===== src/rtl/audio_pkg.sv =====
// -----------------------------------------------------------------------------
// audio_pkg
// Shared types and helpers for the audio output path.
//   sample_t  : 16-bit signed PCM sample
//   stereo_t  : packed {left, right} sample pair as carried by the sample bus
//   vol_scale : 3-bit volume attenuation (0 = mute, 7 = full scale)
// -----------------------------------------------------------------------------
package audio_pkg;

    localparam int DATA_BITS = 16;
    localparam int SLOT_BITS = 32;
    localparam logic [2:0] VOL_MUTE = 3'd0;

    typedef logic signed [DATA_BITS-1:0] sample_t;

    typedef struct packed {
        sample_t left;
        sample_t right;
    } stereo_t;

    // Each volume step below full scale halves the amplitude; the arithmetic
    // shift keeps the sign so negative samples stay negative.
    function automatic sample_t vol_scale(sample_t s, logic [2:0] vol);
        logic [2:0] shift;
        shift = 3'd7 - vol;
        if (vol == VOL_MUTE) begin
            return '0;
        end
        return s >>> shift;
    endfunction

endpackage


===== src/rtl/sample_fifo2.sv =====
// -----------------------------------------------------------------------------
// sample_fifo2
// Two-entry valid/ready FIFO of stereo sample pairs.
//   clk, reset : system clock, asynchronous active-high reset
//   push_i     : producer offers data_i (accepted only while ready_o = 1)
//   data_i     : stereo pair to store
//   ready_o    : registered "room available" flag
//   pop_i      : consumer removes the head entry (ignored when empty)
//   empty_o    : no stored entries
//   head_o     : oldest stored entry
// No bypass path: a push is never visible at head_o in the same cycle.
// -----------------------------------------------------------------------------
module sample_fifo2
    import audio_pkg::*;
(
    input  logic    clk,
    input  logic    reset,
    input  logic    push_i,
    input  stereo_t data_i,
    output logic    ready_o,
    input  logic    pop_i,
    output logic    empty_o,
    output stereo_t head_o
);

    stereo_t    mem_q [2];
    logic       wr_ptr_q;
    logic       rd_ptr_q;
    logic [1:0] count_q;
    logic [1:0] count_d;
    logic       ready_q;
    logic       do_push;
    logic       do_pop;

    assign do_push = push_i && ready_q;
    assign do_pop  = pop_i && (count_q != 2'd0);

    // Occupancy bookkeeping; a simultaneous push and pop leaves it unchanged.
    always_comb begin
        count_d = count_q;
        case ({do_push, do_pop})
            2'b10:   count_d = count_q + 2'd1;
            2'b01:   count_d = count_q - 2'd1;
            default: count_d = count_q;
        endcase
    end

    // ready is registered from the next occupancy, so a full buffer that is
    // popped this cycle still refuses a push until the following cycle.
    always_ff @(posedge clk or posedge reset) begin
        if (reset) begin
            mem_q[0] <= '0;
            mem_q[1] <= '0;
            wr_ptr_q <= 1'b0;
            rd_ptr_q <= 1'b0;
            count_q  <= 2'd0;
            ready_q  <= 1'b1;
        end else begin
            if (do_push) begin
                mem_q[wr_ptr_q] <= data_i;
                wr_ptr_q        <= ~wr_ptr_q;
            end
            if (do_pop) begin
                rd_ptr_q <= ~rd_ptr_q;
            end
            count_q <= count_d;
            ready_q <= (count_d < 2'd2);
        end
    end

    assign ready_o = ready_q;
    assign empty_o = (count_q == 2'd0);
    assign head_o  = mem_q[rd_ptr_q];

endmodule


===== src/rtl/i2s_audio_tx.sv =====
// -----------------------------------------------------------------------------
// i2s_audio_tx
// Stereo I2S transmitter for a Pmod I2S2 class DAC. Buffers sample pairs from
// the track mixer, applies volume at each frame start and serialises them with
// MCLK/SCK/LRCK derived from the 100 MHz system clock.
//   clk, reset        : system clock, asynchronous active-high reset
//   in_valid/in_ready : sample pair handshake (2-deep buffer)
//   audio_left/right  : signed 16-bit samples
//   volume            : 0 = mute .. 7 = full scale, sampled at frame latch
//   mclk, sck, lrck   : DAC clocks (lrck 0 = left slot, 1 = right slot)
//   sdout             : serial data, MSB first, zero padded to 32-bit slots
//   frame_tick        : one-cycle pulse on the frame latch cycle
//   underrun          : sticky, a frame started with the buffer empty
// Build option: define I2S_DELAY_EN for standard I2S (MSB one SCK after the
// lrck edge); left-justified format otherwise.
// LRCK_BIT must be SCK_BIT + 6 so each channel slot is 32 SCK periods.
// -----------------------------------------------------------------------------
module i2s_audio_tx
    import audio_pkg::*;
#(
    parameter int MCLK_BIT = 1,
    parameter int SCK_BIT  = 3,
    parameter int LRCK_BIT = 9
) (
    input  logic        clk,
    input  logic        reset,
    input  logic        in_valid,
    output logic        in_ready,
    input  logic [15:0] audio_left,
    input  logic [15:0] audio_right,
    input  logic [2:0]  volume,
    output logic        mclk,
    output logic        sck,
    output logic        lrck,
    output logic        sdout,
    output logic        frame_tick,
    output logic        underrun
);

    localparam int POS_W = $clog2(SLOT_BITS);

    logic [LRCK_BIT:0] div_q;
    logic [LRCK_BIT:0] div_d;
    logic              latch;
    logic              fifo_empty;
    stereo_t           fifo_head;
    stereo_t           fifo_in;
    sample_t           cur_l_q;
    sample_t           cur_l_d;
    sample_t           cur_r_q;
    sample_t           cur_r_d;
    logic              underrun_q;
    logic              underrun_d;
    logic              mclk_q;
    logic              sck_q;
    logic              lrck_q;
    logic              sdout_q;
    logic              sdout_d;
    logic              frame_tick_q;
    logic [POS_W-1:0]  bitpos;
    sample_t           slot_sample;
`ifdef I2S_DELAY_EN
    logic [POS_W-1:0]  bit_idx;
`endif

    assign div_d   = div_q + 1'b1;
    assign latch   = &div_q;
    assign fifo_in = {audio_left, audio_right};

    sample_fifo2 u_fifo (
        .clk     (clk),
        .reset   (reset),
        .push_i  (in_valid),
        .data_i  (fifo_in),
        .ready_o (in_ready),
        .pop_i   (latch),
        .empty_o (fifo_empty),
        .head_o  (fifo_head)
    );

    // Frame latch: load the next scaled pair, or keep replaying the current
    // one and flag the underrun when the mixer has fallen behind.
    always_comb begin
        cur_l_d    = cur_l_q;
        cur_r_d    = cur_r_q;
        underrun_d = underrun_q;
        if (latch) begin
            if (!fifo_empty) begin
                cur_l_d = vol_scale(fifo_head.left, volume);
                cur_r_d = vol_scale(fifo_head.right, volume);
            end else begin
                underrun_d = 1'b1;
            end
        end
    end

    // Serial bit for the next div_cnt value. bitpos only changes when the
    // low SCK_BIT+1 counter bits roll over, which is exactly when sck falls,
    // so sdout is stable for the whole high phase of sck.
    always_comb begin
        bitpos      = div_d[LRCK_BIT-1:SCK_BIT+1];
        slot_sample = div_d[LRCK_BIT] ? cur_r_d : cur_l_d;
        sdout_d     = 1'b0;
`ifdef I2S_DELAY_EN
        bit_idx = 5'd16 - bitpos;
        if ((bitpos != 5'd0) && (bitpos <= 5'd16)) begin
            sdout_d = slot_sample[bit_idx[3:0]];
        end
`else
        if (!bitpos[4]) begin
            sdout_d = slot_sample[4'd15 - bitpos[3:0]];
        end
`endif
    end

    // All pin outputs are registered from the next counter value so they are
    // glitch-free and mutually aligned with div_cnt.
    always_ff @(posedge clk or posedge reset) begin
        if (reset) begin
            div_q        <= '0;
            mclk_q       <= 1'b0;
            sck_q        <= 1'b0;
            lrck_q       <= 1'b0;
            sdout_q      <= 1'b0;
            frame_tick_q <= 1'b0;
            underrun_q   <= 1'b0;
            cur_l_q      <= '0;
            cur_r_q      <= '0;
        end else begin
            div_q        <= div_d;
            mclk_q       <= div_d[MCLK_BIT];
            sck_q        <= div_d[SCK_BIT];
            lrck_q       <= div_d[LRCK_BIT];
            sdout_q      <= sdout_d;
            frame_tick_q <= &div_d;
            underrun_q   <= underrun_d;
            cur_l_q      <= cur_l_d;
            cur_r_q      <= cur_r_d;
        end
    end

    assign mclk       = mclk_q;
    assign sck        = sck_q;
    assign lrck       = lrck_q;
    assign sdout      = sdout_q;
    assign frame_tick = frame_tick_q;
    assign underrun   = underrun_q;

endmodule

===== config.mk =====
export PLATFORM = ihp-sg13g2
export DESIGN_NAME = i2s_audio_tx
export DESIGN_NICKNAME = d
export VERILOG_FILES = /design/src/rtl/audio_pkg.sv /design/src/rtl/sample_fifo2.sv /design/src/rtl/i2s_audio_tx.sv
export SDC_FILE = /design/constraint.sdc
export NUM_CORES = 1
export LEC_CHECK = 0
export BUFFER_PORTS_ARGS = -buffer_cell sg13g2_buf_1
export CORE_UTILIZATION = 61
export CTS_CLUSTER_DIAMETER = 120
export CTS_CLUSTER_SIZE = 5
export DETAILED_ROUTE_END_ITERATION = 8
export HOLD_SLACK_MARGIN = 0.08
export PLACE_DENSITY = 0.85
export RECOVER_POWER = 50
export SYNTH_ARGS = -nofsm -noshare
export SYNTH_HDL_FRONTEND = slang
export SYNTH_SLANG_ARGS = --single-unit

===== constraint.sdc =====
create_clock -name clk -period 3.1 [get_ports clk]
set_input_delay 0.62 -clock clk [delete_from_list [all_inputs] [get_ports clk]]
set_output_delay 0.62 -clock clk [all_outputs]
set_load 0.1 [all_outputs]

==> flow_summary.ini, run 1 <==
[run_status]
status = finished, violations left
violations = max-fanout violations

[setup_path]
cp-end-kind = flip-flop
path_depth = 8
start_kind = flip-flop
slowest_stage = nand3_1
r2r_cells = 8
worstPathCellList = and4_1 > and4_1 > nand3_1 > a221oi_1 > o21ai_1 > a21oi_2 > or3_1 > a221oi_1
crit_fanout = 8
rr_startpoint = div_q[3]
crit_type = reg -> reg
worstPathArrival_ps = 2310
critPathBufInv = 0
crit_start = div_q[3]
cp_slowest_stage_delay_ps = 430
crit_family = simple AND/OR/NAND/NOR gates
cp.required_ps = 3330

[floorplanning]
rows = 37
die_h_um = 177
nWellTaps = 0
design.portCount = 45
start_util = 0.623
die_area_um2 = 31400
die_w_um = 177
core-area_um2 = 19800

[grt]
gr-total-overflow = 0
grt_pass1_vias = 5426
antenna_found_initial = 0
grt_max_degree = 17
grt_first_pass_wirelength_mm = 37.5
grt_usage = 0.104

[flow_run]
drv_cap = 0

[sta]
max_slew_margin = 0.817
tightest_slew_ps = 459
finalSetupViolations = 0
hold_slack_ps = 284
drv_fanout = 1
fmax_mhz = 482
finalClockSkew_ps = 11.6
timing.final.crit_share = 0.670
period_minus_slack_ps = 2080
hold_viol = 0
setup_tns_ps = 0
rsz0062_at_grt = false
report.final.slew_viol_count = 0

[pwr]
ir_drop_mv = 5.25
switching_share = 0.226
pwr-share-comb = 0.195
internal_power_mw = 4.83
p_total_mw = 6.24
p_sw_mw = 1.41
clkPwrFrac = 0.344
leakage_nw = 480
p_per_area_nw_per_um2 = 441
share_seq_of_total_power = 0.461

[final_layout]
n_antenna_cell = 0
finish.net_count = 735
final_area_um2 = 14100
drive_above_1_share = 0.0860
areaGrowthSynthToFinish_pct = 14.5

[cts]
cts_tree = built
h-tree-depth = 5
cts_resized = 0
numCtsBuffers = 49
cts_hold_buf = 0
clk_latency_ps = 370
clkTransAtPathRegs_ps = 30
postCtsSetupBuffers = 0
clockBufferDepth = 3
root_buffer = buf_8
clkSinkCount = 114

[yosys]
synth_top_flop_cell = dfrbpq_1
netlist_top_cells_count = 128 x mux2_1, 114 x dfrbpq_1, 36 x mux4_1
syn_avg_cell_area_um2 = 21.2
ys_top_cells_by_area = dfrbpq_1 45%, mux2_1 19%, mux4_1 11%
yosysSeqAreaShare = 0.453
synth.cell_area_um2 = 12300
synth_top_cell_by_area = dfrbpq_1
synth.most_common_cell = mux2_1
synth_nets = 619
synthCells = 581
synth_warnings = 1
synth_top_area_frac = 0.453
ys_types = 37
ys_ff_latch = 114

[routing]
ant_nets = 0
first_pass_iters = 5
vias = 5300
wl_per_cell_um = 33.0
routed_via_density = 7.48
drcViolationCount = 0
wirelength_mm = 23.4
drt-initial-drc-count = 361

[min_path]
holdPathStages = 1
hold_class = reg -> reg
min_from = underrun

[placement]
io_buffers = 44
post_dp_cell_area_um2 = 12600
hpwlAfterDp_mm = 16.6
place.gp.congestion = 0.491
==> state kept, by name (all words and copies together), names as in the netlist <==
signal / flops
sdout: 1
frame_tick: 1
u_fifo.count_q: 2
u_fifo.mem_q: 64
u_fifo.ready_o: 1
cur_r_q: 16
u_fifo.wr_ptr_q: 1
cur_l_q: 16
u_fifo.rd_ptr_q: 1
underrun: 1
div_q: 10
==> final timing paths <==
kind / slack, ps / end
setup / recovery: 1020 / sdout
hold / removal: 280 / underrun
setup reg to reg: 1020 / sdout
hold reg to reg: 280 / underrun
max in group asynchronous: 1820 / u_fifo.mem_q[21]
min in group asynchronous: 690 / u_fifo.mem_q[37]
==> power by group through the flow <==
stage          Combinational (mW)  Sequential (mW)  Clock [mW]
6_report                     1.21             2.87        2.15
4_1_cts                      1.21             2.87        2.16
5_1_grt                      1.30             2.92        2.25
3_3_place_gp                 1.14             2.84           0
2_1_floorplan                1.02             2.74           0
3_5_place_dp                 1.18             2.87           0
==> cells in the final DEF (no fill, tap or decap), types with 4 or more instances in the layout <==
master    count
mux4_1       36
nand3_1      17
a221oi_1      7
nand2b_1      5
nor4_1        4
a22oi_1      24
xnor2_1      10
a21o_1        7
dfrbpq_1    114
mux2_1      128
o21ai_1      25
inv_1        27
a21oi_1      29
buf_16       16
nand2_1      23
buf_8        33
or2_1         4
nand4_1       7
buf_1       114
nor3_1        4
nor2b_1      16
nor2_1       33
==> per-layer routing <==
layer	GRT usage	wire length, um	vias up
Metal3	0.153	9950	226
Metal2	0.268	12100	2540
Metal4	0.00795	1380	4
Metal1	-	-	2530
Metal5	0	16	-
==> through the flow <==
| step | utilization | worst slack [ps] | instances |
|---|---|---|---|
| 5_1_grt | 0.713 | 921 | 709 |
| 4_1_cts | 0.714 | 1090 | 709 |
| 6_report | 0.713 | 1020 | 709 |
| 3_5_place_dp | 0.634 | 768 | 646 |
| 3_3_place_gp | 0.634 | 820 | 646 |
| 2_1_floorplan | - | 317 | 581 |
==> worst reg2reg max path, stage delays in order (launching register included) <==
cell and delay [ps]:
dfrbpq_1 230, and4_1 300, and4_1 300, nand3_1 430, a221oi_1 300, o21ai_1 150
a21oi_2 100, or3_1 100, a221oi_1 40
==> layout make-up <==
type,instances,area (um2)
clock buffer,49,1500
clock inverter,14,76.2
fill,786,5680
inverter,15,88.9
multi-input combinational,399,6010
sequential,114,5580
timing repair buffer,118,869
==> cell families after synthesis <==
| logic type | after synthesis | share of synthesized area |
|---|---|---|
| mux | 167 | 0.304 |
| simple gates | 125 | 0.0897 |
| flops | 114 | 0.453 |
| compound gates | 94 | 0.0786 |
| buf+inv | 68 | 0.0591 |
| xor+xnor | 13 | 0.0153 |
Note: power is estimated with default switching activity, not from simulation.
==> run 2: changes to the inputs <==
==> constraint.sdc (replaced) <==
create_clock -name clk -period 2.07 [get_ports clk]
set_input_delay 0.414 -clock clk [delete_from_list [all_inputs] [get_ports clk]]
set_output_delay 0.414 -clock clk [all_outputs]
set_load 0.1 [all_outputs]
==> run 2 against run 1 <==
  * Non-clock buffer count increased by 12
  * Count of clock-buffer cells in the layout is the same
  * Clock power rose by 50%
  * The flow still finishes with violations (max-fanout violations)
  * Setup slack got worse by 840 ps
  * Largest cell class unchanged
  * Die area did not move
  * First-iteration DRC count up 25%
  * Hold slack worse by 35 ps
==> flow_summary.ini, run 2 (synthesized netlist as in run 1, its figures left out) <==
[run_status]
status = finished, violations left
violations = max-fanout violations

[grt]
gr-total-overflow = 0
grt_pass1_vias = 5563
grt_max_degree = 17
antenna_found_initial = 0
grt_first_pass_wirelength_mm = 38.2
grt_usage = 0.107

[setup_path]
crit_type = reg -> reg
start_kind = flip-flop
cp_slowest_stage_delay_ps = 360
cp.required_ps = 2280
r2r_cells = 8
slowest_stage = nor4_2
r2r_setup_slack_ps = 190
worstPathCellList = nand4_1 > nor4_2 > buf_1 > nand3_1 > nand2_1 > a221oi_1 > or4_1 > a221oi_1
rr_endpoint = sdout
crit_family = simple AND/OR/NAND/NOR gates
cp_common_cell = a221oi_1
critPathBufInv = 1
cp-end-kind = flip-flop
crit_fanout = 8
rr_startpoint = div_q[1]
worstPathArrival_ps = 2100

[sta]
rsz0062_at_grt = false
fmax_mhz = 531
hold_slack_ps = 248
finalSetupViolations = 0
tightest_slew_ps = 432
max_slew_margin = 0.828
period_minus_slack_ps = 1880
drv_fanout = 1
hold_viol = 0
finalClockSkew_ps = 14.6
setup_tns_ps = 0
timing.final.crit_share = 0.910
report.final.slew_viol_count = 0

[cts]
h-tree-depth = 5
cts_tree = built
clk_latency_ps = 370
root_buffer = buf_8
cts_resized = 0
clockBufferDepth = 3
postCtsSetupBuffers = 0
clkSinkCount = 114
clkTransAtPathRegs_ps = 20
cts_hold_buf = 0
numCtsBuffers = 49

[routing]
first_pass_iters = 4
wl_per_cell_um = 33.8
dr_wl_metal4_mm = 1.50
wl_metal2_mm = 12.9
ant_nets = 0
wirelength_mm = 24.4
wl_metal3_mm = 9.99
drt-initial-drc-count = 453
drcViolationCount = 0
routed_via_density = 7.45
vias = 5370

[final_layout]
largest_register_ffs = 64
biggestRegsByFlops = u_fifo.mem_q: 64 flops, cur_l_q: 16 flops, cur_r_q: 16 flops
fin_util = 0.723
finish.net_count = 747
largest_register = u_fifo.mem_q
n_antenna_cell = 0
areaGrowthSynthToFinish_pct = 16.0
final_cell_mix = 128 x mux2_1, 117 x buf_1, 114 x dfrbpq_1, 37 x buf_8, 36 x mux4_1
drive_above_1_share = 0.0999
final_common_cell = mux2_1

[min_path]
hold_class = in -> reg
holdPathEnd = u_fifo.mem_q[15]
holdPathStages = 2
min_from = audio_right[15]

[floorplanning]
die_area_um2 = 31400
design.portCount = 45
start_util = 0.623
die_h_um = 177
die_w_um = 177
core-area_um2 = 19800
rows = 37
nWellTaps = 0

[pwr]
leakage_nw = 472
ir_drop_mv = 10.4
p_per_area_nw_per_um2 = 656

[placement]
place.gp.congestion = 0.484
hpwlAfterDp_mm = 17.0
io_buffers = 44

[flow_run]
drv_cap = 0
run 2: cell count changes in the layout (fill, tap and decap cells not counted):
| cell | before | now |
|---|---|---|
| buf_2 | 3 | 7 |
| buf_4 | 1 | 2 |
| nor2_2 | 0 | 1 |
| buf_1 | 114 | 117 |
| nor4_1 | 4 | 3 |
| nor2_1 | 33 | 32 |
| nor4_2 | 0 | 1 |
| buf_8 | 33 | 37 |
run 2: cell type report:
cell class / instances / area [um2]
clock inverters: 14 / 76.2
multi-input cells: 399 / 6020
flip-flops and latches: 114 / 5580
inverters: 15 / 88.9
fillers: 776 / 5490
repair buffers: 130 / 1040
clock buffers: 49 / 1500
run 2: how the worst max path moves through the flow:
stage	slack, ps	end	from	cells after the start
4_1_cts	210	sdout	div_q[1]	8
5_1_grt	40	sdout	div_q[1]	10
3_5_place_dp	160	sdout	volume[0]	10
3_3_place_gp	190	sdout	volume[0]	10
6_report	190	sdout	div_q[1]	8
2_1_floorplan	150	sdout	div_q[1]	11
run 2: report_power, final:
part	total (mW)	internal (mW)	switching, mW
registers	4.30	3.83	0.469
clock network	3.22	2.31	0.911
logic	1.88	1.11	0.772
total	9.39	7.24	2.15
run 2: through the flow:
stage	instance area [um2]	power, mW	instances	setup slack [ps]
floorplan	12300	5.63	581	153
global placement	12700	5.98	658	191
detailed placement	12700	6.09	658	163
CTS	14300	9.39	721	212
global route	14300	9.71	721	36.5
finish	14300	9.39	721	186
run 2: worst reg2reg max path: stages (launching register included):
cell,delay (ps)
dfrbpq_1,250
nand4_1,250
nor4_2,360
buf_1,240
nand3_1,170
nand2_1,80
a221oi_1,50
or4_1,200
a221oi_1,130
run 2: layer usage:
layer / vias to the layer above / track usage / part of all wire
Metal3: 204 / 0.153 / 0.41
Metal2: 2611 / 0.286 / 0.53
Metal5: - / 0 / 0.00078
Metal4: 2 / 0.00477 / 0.061
Metal1: 2553 / - / -
